--- config.mk ---
export PLATFORM = asap7
export DESIGN_NAME = pwm_gen
export DESIGN_NICKNAME = d
export VERILOG_FILES = /design/src/rtl/pwm_pkg.sv /design/src/rtl/pwm_deadtime.sv /design/src/rtl/pwm_gen.sv
export SDC_FILE = /design/constraint.sdc
export NUM_CORES = 1
export LEC_CHECK = 0
export BUFFER_PORTS_ARGS = -buffer_cell BUFx2_ASAP7_75t_R
export CELL_PAD_IN_SITES_DETAIL_PLACEMENT = 0
export CELL_PAD_IN_SITES_GLOBAL_PLACEMENT = 1
export CORE_ASPECT_RATIO = 0.6
export CORE_MARGIN = 1
export CORE_UTILIZATION = 40
export CORNER = WC
export CTS_CLUSTER_SIZE = 25
export DETAILED_ROUTE_END_ITERATION = 10
export PLACE_DENSITY_LB_ADDON = 0.1
export SLEW_MARGIN = 20
export SYNTH_ARGS = -nofsm -noshare
export SYNTH_HDL_FRONTEND = slang
export SYNTH_HIERARCHICAL = 1
export SYNTH_MINIMUM_KEEP_SIZE = 0
export SYNTH_SLANG_ARGS = --single-unit
--- constraint.sdc ---
# times in ps, capacitances in fF
create_clock -name clk -period 590 [get_ports clk]
set_input_delay 0 -clock clk [delete_from_list [all_inputs] [get_ports clk]]
set_output_delay 0 -clock clk [all_outputs]
set_load 1 [all_outputs]
--- src/rtl/pwm_pkg.sv ---
// pwm_pkg: shared state type and sizing constants for the PWM generator.
package pwm_pkg;

    typedef enum logic [1:0] {
        IDLE  = 2'd0,
        ARM   = 2'd1,
        RUN   = 2'd2,
        DRAIN = 2'd3
    } pwm_state_e;

    localparam int PWM_WIDTH_DEF = 8;
    localparam int DT_CNT_W      = 4;

endpackage

--- src/rtl/pwm_deadtime.sv ---
// pwm_deadtime: complementary output pair with a blanking gap after every compare change.
// Only compiled when PWM_DEADTIME_EN is defined.
`ifdef PWM_DEADTIME_EN
module pwm_deadtime
    import pwm_pkg::*;
#(
    parameter int DT_CYCLES = 2
) (
    input  logic clk,
    input  logic rst,
    input  logic i_en,
    input  logic i_cmp,
    output logic o_pwm,
    output logic o_pwm_n
);

    localparam logic [DT_CNT_W-1:0] DT_LOAD = DT_CNT_W'(DT_CYCLES);

    logic [1:0]          r_prev;
    logic [DT_CNT_W-1:0] r_dt_cnt;
    logic                r_pwm;
    logic                r_pwm_n;
    logic                w_changed;

    // Enable is part of the change detect so a fresh start also gets a gap.
    assign w_changed = ({i_en, i_cmp} != r_prev);

    always_ff @(posedge clk) begin
        if (rst) begin
            r_prev   <= 2'b00;
            r_dt_cnt <= '0;
            r_pwm    <= 1'b0;
            r_pwm_n  <= 1'b0;
        end else begin
            r_prev <= {i_en, i_cmp};
            if (w_changed) begin
                r_dt_cnt <= DT_LOAD;
                r_pwm    <= 1'b0;
                r_pwm_n  <= 1'b0;
            end else if (r_dt_cnt > DT_CNT_W'(1)) begin
                r_dt_cnt <= r_dt_cnt - 1'b1;
                r_pwm    <= 1'b0;
                r_pwm_n  <= 1'b0;
            end else begin
                r_dt_cnt <= '0;
                r_pwm    <= i_en & i_cmp;
                r_pwm_n  <= i_en & ~i_cmp;
            end
        end
    end

    assign o_pwm   = r_pwm;
    assign o_pwm_n = r_pwm_n;

endmodule
`endif

--- src/rtl/pwm_gen.sv ---
// pwm_gen: edge-aligned PWM following an external wrap counter, double-buffered duty.
// Define PWM_DEADTIME_EN for the complementary output with dead-time (pwm_deadtime).
//
// state | meaning
// IDLE  | outputs low, waiting for pwm_en
// ARM   | enabled, waiting for the next wrap so the first period is whole
// RUN   | generating PWM
// DRAIN | pwm_en dropped, finishing the current period
module pwm_gen
    import pwm_pkg::*;
#(
    parameter int WIDTH     = PWM_WIDTH_DEF,
    parameter int DT_CYCLES = 2
) (
    input  logic             clk,
    input  logic             rst,
    input  logic             cnt_en,
    input  logic [WIDTH-1:0] count,
    input  logic             carry,
    input  logic [WIDTH-1:0] duty_in,
    input  logic             duty_valid,
    output logic             duty_ready,
    input  logic             pwm_en,
    output logic             pwm_out,
    output logic             pwm_n,
    output logic             period_done,
    output logic [WIDTH-1:0] duty_active,
    output logic             running
);

    if (DT_CYCLES < 1 || DT_CYCLES > 15) begin : g_dt_range
        $error("pwm_gen: DT_CYCLES must be in 1..15");
    end

    pwm_state_e       r_state;
    logic             r_running;
    logic             r_period_done;
    logic [WIDTH-1:0] r_duty_active;
    logic [WIDTH-1:0] r_pend_duty;
    logic             r_pend_full;
    logic             w_bnd;
    logic             w_load;
    logic             w_cmp;

    assign w_bnd  = carry & cnt_en;
    assign w_load = duty_valid & ~r_pend_full;
    assign w_cmp  = r_running & (count < r_duty_active);

    // A load coinciding with a wrap lands in pending and waits one more period.
    always_ff @(posedge clk) begin
        if (rst) begin
            r_duty_active <= '0;
            r_pend_duty   <= '0;
            r_pend_full   <= 1'b0;
        end else if (w_bnd && r_pend_full) begin
            r_duty_active <= r_pend_duty;
            r_pend_full   <= 1'b0;
        end else if (w_load) begin
            r_pend_duty   <= duty_in;
            r_pend_full   <= 1'b1;
        end
    end

    always_ff @(posedge clk) begin
        if (rst) begin
            r_state       <= IDLE;
            r_running     <= 1'b0;
            r_period_done <= 1'b0;
        end else begin
            r_period_done <= w_bnd & r_running;
            case (r_state)
                IDLE: begin
                    if (pwm_en) r_state <= ARM;
                end
                ARM: begin
                    if (!pwm_en) begin
                        r_state <= IDLE;
                    end else if (w_bnd) begin
                        r_state   <= RUN;
                        r_running <= 1'b1;
                    end
                end
                RUN: begin
                    if (!pwm_en) r_state <= DRAIN;
                end
                DRAIN: begin
                    if (pwm_en) begin
                        r_state <= RUN;
                    end else if (w_bnd) begin
                        r_state   <= IDLE;
                        r_running <= 1'b0;
                    end
                end
                default: begin
                    r_state   <= IDLE;
                    r_running <= 1'b0;
                end
            endcase
        end
    end

`ifdef PWM_DEADTIME_EN
    pwm_deadtime #(
        .DT_CYCLES (DT_CYCLES)
    ) u_deadtime (
        .clk     (clk),
        .rst     (rst),
        .i_en    (r_running),
        .i_cmp   (w_cmp),
        .o_pwm   (pwm_out),
        .o_pwm_n (pwm_n)
    );
`else
    logic r_pwm_out;

    always_ff @(posedge clk) begin
        if (rst) r_pwm_out <= 1'b0;
        else     r_pwm_out <= w_cmp;
    end

    assign pwm_out = r_pwm_out;
    assign pwm_n   = 1'b0;
`endif

    assign duty_ready  = ~r_pend_full;
    assign duty_active = r_duty_active;
    assign period_done = r_period_done;
    assign running     = r_running;

endmodule

==> impl_metrics.yaml, run 1 <==
status:
  status: "complete, no violations"
drt:
  detail_route.wl_per_cell_um: 1.32
  num_vias: 1085
  initial_detailed_routing_violation_count: 22
  vias_per_cell: 5.37
  post-route-drc-count: 0
  finalWirelength_um: 266
  drtPass1Iterations: 2
  drt.antenna.violating_nets: 0
setup_path:
  setup.worst_path.start_class: "register"
  crit_path_max_incr_delay_ps: 99
  critical_path.endpoint_type: "register"
  timing.critical_path.required_ps: 646
  path_max_fanout: 3
  cp_cell_sequence: "AND2x2, MAJx2, OR4x1, AOI21x1, BUFx2"
  critical_path.slowest_cell: "DFFHQNx1_ASAP7_75t_R"
  worst-setup-path-type: "reg -> reg"
  worstPathArrival_ps: 361
layout:
  fraction_of_final_layout_cells_sized_beyond_drive_strength_1: 0.602
  layout_commonest_cell: "BUFx2_ASAP7_75t_R"
  finish.net_count: 189
  layout-area-overhead-vs-synth_pct: 22.8
  finalInstanceArea_um2: 20.2
  postLayoutCoreUtil: 0.506
  final_cell_mix: "BUFx2_ASAP7_75t_R, DFFHQNx1_ASAP7_75t_R, NAND2x1_ASAP7_75t_R, OA211x2_ASAP7_75t_R, INVx1_ASAP7_75t_R"
  number_of_antenna_cells_inserted: 0
place:
  final_weighted_congestion_of_routability_driven_global_placement: 0.472
  dpl_cell_area_um2: 18.0
  dpl.hpwl_um: 210
  place.port_buffers: 33
logic_synthesis:
  synthCells: 125
  syn_area_per_cell_um2: 0.131
  synth_async_sr_flop_share: 0
  synth_sequential_area_ratio: 0.390
  syn_area_um2: 16.4
  post-synth-top-area-fraction: 0.390
  synthesis.yosys.warnings: 32
  synth.area.top_cells: "DFFHQNx1_ASAP7_75t_R, OA211x2_ASAP7_75t_R, NAND2x1_ASAP7_75t_R"
  yosys.cell_types.count: 28
  synth_top_flop_cell: "DFFHQNx1_ASAP7_75t_R"
  mappedNetlistNets: 147
  yosysTopAreaCell: "DFFHQNx1_ASAP7_75t_R"
  synth_seq_cells: 22
floorplanning:
  total_die_area_um2: 71.5
  dieWidth_um: 10.3
  die_h_um: 6.96
  initial_core_util: 0.412
  num_rows: 18
  core-area_um2: 39.9
  pin_count: 35
pwr:
  irDropWorstVdd_v: 0.000945
  p_leak_nw: 234
  power_uw: 70.0
  power-per-cell-area_nw_per_um2: 3470
clock_network:
  cts_resized: 0
  h-tree-depth: 1
  tritoncts_num_sinks: 22
  clk_transition_reported_paths_ps: 56
  clkLatencyLatePin_ps: 70
  cts.root.buffer_cell: "BUFx2_ASAP7_75t_R"
  cts.path.max_buffers: 2
  cts-buffers-inserted: 3
  cts_tree: "done"
global_route:
  grt_util_all_layers: 0.0501
  grt_pass1_wl_um: 470
  grt.overflow.total: 0
  first_global_vias: 1099
  grt_util_m3: 0.0857
  global_route.usage.m2: 0.123
  grt_start_max_net_pins: 20
  grt_most_used_layer: "M2"
  grt.m4_usage: 0.0244
sta:
  report.final.hold_viol_count: 0
  worst_clock_skew_ps: 6.81
  actual_transition_at_the_worst_max_transition_pin_ps: 157
  min_period_ps: 305
  total_neg_setup_slack_ps: 0
  unrepaired_setup_endpoints_after_global_routing: "false"
  min_period_over_period: 0.516
  report.final.slew_viol_count: 0
  setup_viol_count_final: 0
  fmax_ghz: 3.28
  timing.max_slew.rel_slack: 0.510
job:
  max_cap_viols: 0
min_path:
  worst_hold_class: "in -> reg"
## cells by family after synthesis
kind of cell	count (synthesis)	synth area share
fa+ha+maj	2	0.0160
xor+xnor	6	0.0586
other cells	1	0.00266
compound gates	26	0.187
flops	22	0.390
buf+inv	36	0.154
simple gates	32	0.192
## worst paths after layout
path / start / endpoint / slack, ps / cells past startpoint
worst max-delay path: duty_active[6] / pwm_out / 285 / 5
worst min-delay path: pwm_en / r_state[1] / 4 / 3
worst max register to register: duty_active[6] / pwm_out / 285 / 5
worst min register to register: running / period_done / 100 / 2
## metrics by stage
step	worst slack [ps]	std cells	hold slack (ps)
5_1_grt	275	202	0.488
2_1_floorplan	277	125	-6.30
3_3_place_gp	310	173	32.5
3_5_place_dp	307	173	31.5
6_report	285	202	3.60
4_1_cts	286	202	1.11
## area by class of cell
class                   instances  area, µm²
inverters                      15      0.656
repair buffers                 58       4.23
multi-input cells              66       7.45
fillers                       228       19.7
tie cells                       1     0.0437
flip-flops and latches         22       6.42
clock buffers                   4      0.335
well taps                      36       1.05
## routing by layer
metal / routed length [µm] / vias to the layer above
M7: 0 / -
M6: 0 / 0
M5: 9 / 0
M4: 19 / 17
M3: 103 / 51
M2: 133 / 540
M1: - / 477
## cells in the mapped netlist, types with 2 or more instances
cell type,instances
BUFx2_ASAP7_75t_R,18
BUFx6f_ASAP7_75t_R,2
OA21x2_ASAP7_75t_R,4
NAND2x2_ASAP7_75t_R,3
NAND2x1_ASAP7_75t_R,17
XOR2x2_ASAP7_75t_R,4
MAJx2_ASAP7_75t_R,2
AND2x2_ASAP7_75t_R,2
DFFHQNx1_ASAP7_75t_R,22
XNOR2x2_ASAP7_75t_R,2
OA211x2_ASAP7_75t_R,17
AOI211x1_ASAP7_75t_R,2
INVx1_ASAP7_75t_R,15
## registers in the layout (all words and copies together) (netlist names)
signal	flops
duty_active	8
r_pend_duty	8
period_done	1
r_pend_full	1
r_state	2
pwm_out	1
running	1
## worst max-delay path, delay by kind of cell (launching register included)
family / cells / cell delay, ps
AO/OA/AOI/OAI: 1 / 20
flip-flops: 1 / 99
adder cells (fa/ha/maj): 1 / 40
buffers and inverters: 1 / 28
AND/OR/NAND/NOR: 2 / 104
## repair_timing
item,in CTS,in global routing
setup buffers,0,0
hold buffers,25,0
endpoints found under the hold margin,14,0
## where the power goes
| part | leakage (nW) | internal [mW] | total, mW | switching (mW) |
|---|---|---|---|---|
| logic | 170 | 0.00878 | 0.0145 | 0.00555 |
| registers | 59.3 | 0.0371 | 0.0391 | 0.00191 |
| clock network | 4.71 | 0.00650 | 0.0165 | 0.00996 |
| total | 234 | 0.0524 | 0.0700 | 0.0174 |
Power figures use the tool's default switching activity.
==> run 2, diff against run 1 <==
--- a/config.mk
+++ b/config.mk
@@ -5,6 +5,7 @@
 export SDC_FILE = /design/constraint.sdc
 export NUM_CORES = 1
 export LEC_CHECK = 0
+export ABC_AREA = 1
 export BUFFER_PORTS_ARGS = -buffer_cell BUFx2_ASAP7_75t_R
 export CELL_PAD_IN_SITES_DETAIL_PLACEMENT = 0
 export CELL_PAD_IN_SITES_GLOBAL_PLACEMENT = 1
==> constraint.sdc (replaced) <==
# times in ps, capacitances in fF
create_clock -name clk -period 305 [get_ports clk]
set_input_delay 0 -clock clk [delete_from_list [all_inputs] [get_ports clk]]
set_output_delay 0 -clock clk [all_outputs]
set_load 1 [all_outputs]
==> run 2 against run 1 <==
Effect of this change: hold slack better by 0.73 ps; sequential share of layout area is 2.5 points lower; core utilization is 4.0 points higher; largest cell class unchanged; cell count is 12% higher; synthesized cell count is 2.4% higher; final area is 8.5% higher; critical path depth is 1 higher; non-clock buffer count is 12 higher; area after synthesis is 1.4% higher.
==> impl_metrics.yaml, run 2 <==
status:
  status: "complete, no violations"
logic_synthesis:
  synth.area.top_cells: "DFFHQNx1_ASAP7_75t_R, NAND2x1_ASAP7_75t_R, AOI21x1_ASAP7_75t_R"
  synth_seq_cells: 22
  syn_area_per_cell_um2: 0.130
  yosys.cell_types.count: 23
  synthTopCellsByCount: "DFFHQNx1_ASAP7_75t_R, NAND2x1_ASAP7_75t_R, INVx1_ASAP7_75t_R, AOI21x1_ASAP7_75t_R"
  syn_area_um2: 16.7
  synth_async_sr_flop_share: 0
  synthCells: 128
  yosysTopAreaCell: "DFFHQNx1_ASAP7_75t_R"
  synth_sequential_area_ratio: 0.385
  synthMostInstantiatedCell: "DFFHQNx1_ASAP7_75t_R"
  synthesis.yosys.warnings: 32
  post-synth-top-area-fraction: 0.385
  mappedNetlistNets: 150
  synth_top_flop_cell: "DFFHQNx1_ASAP7_75t_R"
min_path:
  worst_hold_class: "in -> reg"
  hold_path_depth: 4
  hold_start: "cnt_en"
  hold_path_end: "period_done"
place:
  dpl.hpwl_um: 211
  final_weighted_congestion_of_routability_driven_global_placement: 0.463
  place.port_buffers: 33
sta:
  min_period_ps: 292
  min_period_over_period: 0.958
  hold-worst-slack_ps: 4.33
  total_neg_setup_slack_ps: 0
  report.final.hold_viol_count: 0
  timing.max_slew.rel_slack: 0.661
  report.final.slew_viol_count: 0
  setup_viol_count_final: 0
  worst_clock_skew_ps: 8.66
  fmax_ghz: 3.42
  actual_transition_at_the_worst_max_transition_pin_ps: 108
  unrepaired_setup_endpoints_after_global_routing: "false"
drt:
  num_vias: 1188
  finalWirelength_um: 267
  wl_m4_um: 20
  post-route-drc-count: 0
  routed.top_layer: "M5"
  vias_per_cell: 5.26
  wl_m2_um: 124
  drt.antenna.violating_nets: 0
  initial_detailed_routing_violation_count: 23
  detail_route.wl_per_cell_um: 1.18
  drtPass1Iterations: 2
  route.m3.wl_um: 109
setup_path:
  reg2reg_slack_ps: 13
  timing.critical_path.max_delay_family: "flip-flops"
  timing.critical_path.required_ps: 354
  startpoint_of_the_lowest_slack_register_to_register_path: "duty_active[2]"
  critical_path_buf_inv_count: 2
  worst-setup-path-type: "reg -> reg"
  crit_path_max_incr_delay_ps: 115
  critical_path.slowest_cell: "DFFHQNx1_ASAP7_75t_R"
  setup.worst_path.start_class: "register"
  cp_cell_sequence: "NAND2x1, OA21x2, BUFx2, OAI21x1, BUFx2, AOI21x1"
  reg2reg_to: "pwm_out"
  worstPathArrival_ps: 341
  timing.critical_path.mode_cell: "BUFx2_ASAP7_75t_R"
  critical_path.endpoint_type: "register"
  worst_r2r_path_depth: 6
  path_max_fanout: 4
  worst-path-stages: 6
pwr:
  p_leak_nw: 256
  power-per-cell-area_nw_per_um2: 6250
  irDropWorstVdd_v: 0.00193
floorplanning:
  num_rows: 18
  initial_core_util: 0.415
  dieWidth_um: 10.3
  die_h_um: 7.00
  total_die_area_um2: 72.3
  pin_count: 35
  core-area_um2: 40.2
clock_network:
  cts-buffers-inserted: 3
  h-tree-depth: 1
  clk_transition_reported_paths_ps: 61
  clkLatencyLatePin_ps: 72
  cts_resized: 0
  cts.root.buffer_cell: "BUFx2_ASAP7_75t_R"
  cts_tree: "done"
  cts.hold.buffers_added: 36
  cts.repair_timing.setup_buffer_count: 0
  tritoncts_num_sinks: 22
  cts.path.max_buffers: 2
layout:
  layout_commonest_cell: "BUFx2_ASAP7_75t_R"
  fraction_of_final_layout_cells_sized_beyond_drive_strength_1: 0.537
  layout-area-overhead-vs-synth_pct: 31.4
  final_cell_mix: "BUFx2_ASAP7_75t_R, DFFHQNx1_ASAP7_75t_R, NAND2x1_ASAP7_75t_R"
  number_of_antenna_cells_inserted: 0
  finish.net_count: 213
global_route:
  grt_util_all_layers: 0.0498
  first_global_vias: 1191
  grt_start_max_net_pins: 17
  grt_pass1_wl_um: 475
  grt.overflow.total: 0
job:
  max_cap_viols: 0
## run 2: stage by stage
| stage | power, mW | cells | util | setup WS, ps | instance area [µm²] |
|---|---|---|---|---|---|
| final | 0.137 | 226 | 0.545 | 12.7 | 21.9 |
| after global routing | 0.142 | 226 | 0.545 | 1.70 | 21.9 |
| after CTS | 0.138 | 226 | 0.545 | 11.4 | 21.9 |
| after detailed placement | 0.104 | 186 | 0.473 | 35.3 | 19.0 |
| after global placement | 0.104 | 186 | 0.473 | 38.2 | 19.0 |
| after floorplan | 0.101 | 128 | - | 1.65 | 16.7 |
## run 2: layout make-up
class	count	area (µm²)
Clock inverter	1	0.0729
Fill cell	233	18.3
Timing Repair Buffer	70	5.12
Tie cell	1	0.0437
Sequential cell	22	6.42
Multi-Input combinational cell	77	8.22
Tap cell	36	1.05
Inverter	16	0.758
Clock buffer	3	0.219
## run 2: worst max-delay path by stage
| stage | startpoint | slack (ps) | endpoint |
|---|---|---|---|
| 2_1_floorplan | r_pend_full | 2 | r_pend_duty[3] |
| 3_3_place_gp | r_pend_full | 38 | r_pend_duty[2] |
| 3_5_place_dp | r_pend_full | 35 | r_pend_duty[3] |
| 4_1_cts | duty_active[2] | 11 | pwm_out |
| 5_1_grt | duty_active[2] | 2 | pwm_out |
| 6_report | duty_active[2] | 13 | pwm_out |
## run 2: cell families (layout without fill, tap and decap cells)
logic type	Yosys count	count (layout)	synth area share
compound gates	35	35	0.227
xor+xnor	7	7	0.0674
other cells	1	1	0.00262
buf+inv	28	90	0.119
flops	22	22	0.385
simple gates	35	35	0.199
## run 2: layer usage
metal,vias up,GRT usage
M4,15,0.0263
M5,0,0.0174
M6,0,0
M3,51,0.0906
M1,524,-
M7,-,0
M2,598,0.110
## run 2: power breakdown
part / total [mW] / switching (mW) / internal [mW]
clock: 0.0294 / 0.0203 / 0.00912
sequential: 0.0756 / 0.00386 / 0.0717
combinational: 0.0319 / 0.0129 / 0.0188
total: 0.137 / 0.0371 / 0.0996
## run 2: worst register-to-register path, delay by kind of cell (launching register included)
family | cells | stage delay [ps]
buf+inv | 2 | 56
simple gates | 1 | 33
flops | 1 | 115
compound gates | 3 | 65
==> run 3, diff against run 2 <==
==> constraint.sdc (replaced) <==
# times in ps, capacitances in fF
create_clock -name clk -period 305 [get_ports clk]
set_input_delay 61 -clock clk [delete_from_list [all_inputs] [get_ports clk]]
set_output_delay 61 -clock clk [all_outputs]
set_load 1 [all_outputs]
==> run 3 against run 2 <==
Effect of this change: combinational power fell by 8.5%; setup slack got worse by 0.20 ps; clock power hardly changed; first-iteration DRC count down 61%; global-route usage fell by 0.32 points; wire length decreased by 0.75%; critical path type is now reg -> out.
==> impl_metrics.yaml, run 3 (synthesis gave the netlist of run 2 again) <==
setup_path:
  timing.critical_path.required_ps: 244
  path_max_fanout: 2
  crit_path_start: "duty_active[0]"
  worst-setup-path-type: "reg -> out"
  setup.worst_path.start_class: "register"
  critical_path.endpoint_type: "primary output"
  worstPathArrival_ps: 232
  startpoint_of_the_lowest_slack_register_to_register_path: "r_pend_full"
floorplanning:
  die_h_um: 7.00
  num_rows: 18
  dieWidth_um: 10.3
  core-area_um2: 40.2
  initial_core_util: 0.415
  pin_count: 35
  total_die_area_um2: 72.3
global_route:
  grt_util_all_layers: 0.0466
  grt_pass1_wl_um: 441
  grt.overflow.total: 0
  grt_start_max_net_pins: 17
  first_global_vias: 1045
drt:
  vias_per_cell: 5.34
  finalWirelength_um: 265
  num_vias: 1090
  wl_m2_um: 125
  initial_detailed_routing_violation_count: 9
  wl_m4_um: 23
  route.m3.wl_um: 104
  drtPass1Iterations: 3
  post-route-drc-count: 0
  drt.antenna.violating_nets: 0
  detail_route.wl_per_cell_um: 1.30
clock_network:
  cts-buffers-inserted: 3
  cts_tree: "done"
  cts.hold.buffers_added: 0
  tritoncts_num_sinks: 22
  cts.root.buffer_cell: "BUFx2_ASAP7_75t_R"
  clkLatencyLatePin_ps: 72
  cts.path.max_buffers: 2
  cts_resized: 0
  clk_transition_reported_paths_ps: 56
  cts.repair_timing.setup_buffer_count: 4
  h-tree-depth: 1
layout:
  postLayoutCoreUtil: 0.507
  fraction_of_final_layout_cells_sized_beyond_drive_strength_1: 0.476
  final_cell_mix: "BUFx2_ASAP7_75t_R, DFFHQNx1_ASAP7_75t_R, NAND2x1_ASAP7_75t_R"
  finish.net_count: 191
  number_of_antenna_cells_inserted: 0
  layout-area-overhead-vs-synth_pct: 22.0
  layout_commonest_cell: "BUFx2_ASAP7_75t_R"
  seq_area_um2: 6.42
  final.fill_count: 239
  multiInputGateArea_um2: 8.22
pwr:
  share_clk_of_total_power: 0.223
  power.switching_fraction: 0.274
  irDropWorstVdd_v: 0.00218
  comb_power_share: 0.218
  netSwitchingPower_uw: 36.5
  sequentialPowerShare: 0.559
  power-per-cell-area_nw_per_um2: 6560
  p_int_uw: 96.7
  p_leak_nw: 239
  power_uw: 134
sta:
  total_neg_setup_slack_ps: 0
  setup_viol_count_final: 0
  worst_clock_skew_ps: 8.89
  min_period_over_period: 0.959
  hold-worst-slack_ps: 12.2
  timing.max_slew.rel_slack: 0.679
  report.final.hold_viol_count: 0
  unrepaired_setup_endpoints_after_global_routing: "false"
  fmax_ghz: 3.42
  min_period_ps: 293
  actual_transition_at_the_worst_max_transition_pin_ps: 103
  report.final.slew_viol_count: 0
job:
  max_cap_viols: 0
status:
  status: "complete, no violations"
place:
  dpl.hpwl_um: 218
  final_weighted_congestion_of_routability_driven_global_placement: 0.463
  place.port_buffers: 33
min_path:
  worst_hold_class: "in -> reg"
  hold_start: "cnt_en"
## run 3: changes by cell type in the layout (fill, tap and decap cells not counted)
cell               previous run  this run
BUFx2_ASAP7_75t_R            72        47
BUFx3_ASAP7_75t_R             1         4
## run 3: worst max-delay path, stage by stage, from the launching register on
cell and delay (ps):
DFFHQNx1_ASAP7_75t_R 98, INVx1_ASAP7_75t_R 30, BUFx2_ASAP7_75t_R 34
## run 3: final timing paths
path | end | slack (ps) | cells after the start
worst max-delay path | duty_active[0] | 12 | 2
worst min-delay path | period_done | 12 | 2
worst max register to register | duty_active[0] | 31 | 5
worst min register to register | duty_active[0] | 80 | 1
## run 3: power by group through the flow
stage               clock network, mW  registers, mW  logic [mW]
floorplan                           0         0.0779      0.0226
global route                   0.0320         0.0750      0.0307
finish                         0.0297         0.0746      0.0292
detailed placement                  0         0.0785      0.0260
CTS                            0.0301         0.0750      0.0277
global placement                    0         0.0784      0.0256
## run 3: through the flow
step	cells	worst slack, ps	area (µm²)
floorplan	128	1.65	16.7
global placement	186	38.2	19.0
detailed placement	186	34.3	19.0
CTS	194	1.34	19.6
global route	204	1.24	20.3
finish	204	12.5	20.3
## run 3: final cells by class
cell class                      count  area share
Inverter                           16      0.0373
Clock buffer                        3      0.0108
Timing Repair Buffer               48       0.175
Tie cell                            1     0.00215
Sequential cell                    22       0.315
Clock inverter                      1     0.00358
Multi-Input combinational cell     77       0.404
Tap cell                           36      0.0516
## run 3: per-layer routing
metal	up-vias	part of all wire	global-route usage
M1	480	-	-
M5	0	0.045	0.0186
M7	-	0	0
M3	56	0.39	0.0769
M2	539	0.47	0.109
M4	15	0.087	0.0252
M6	0	0	0
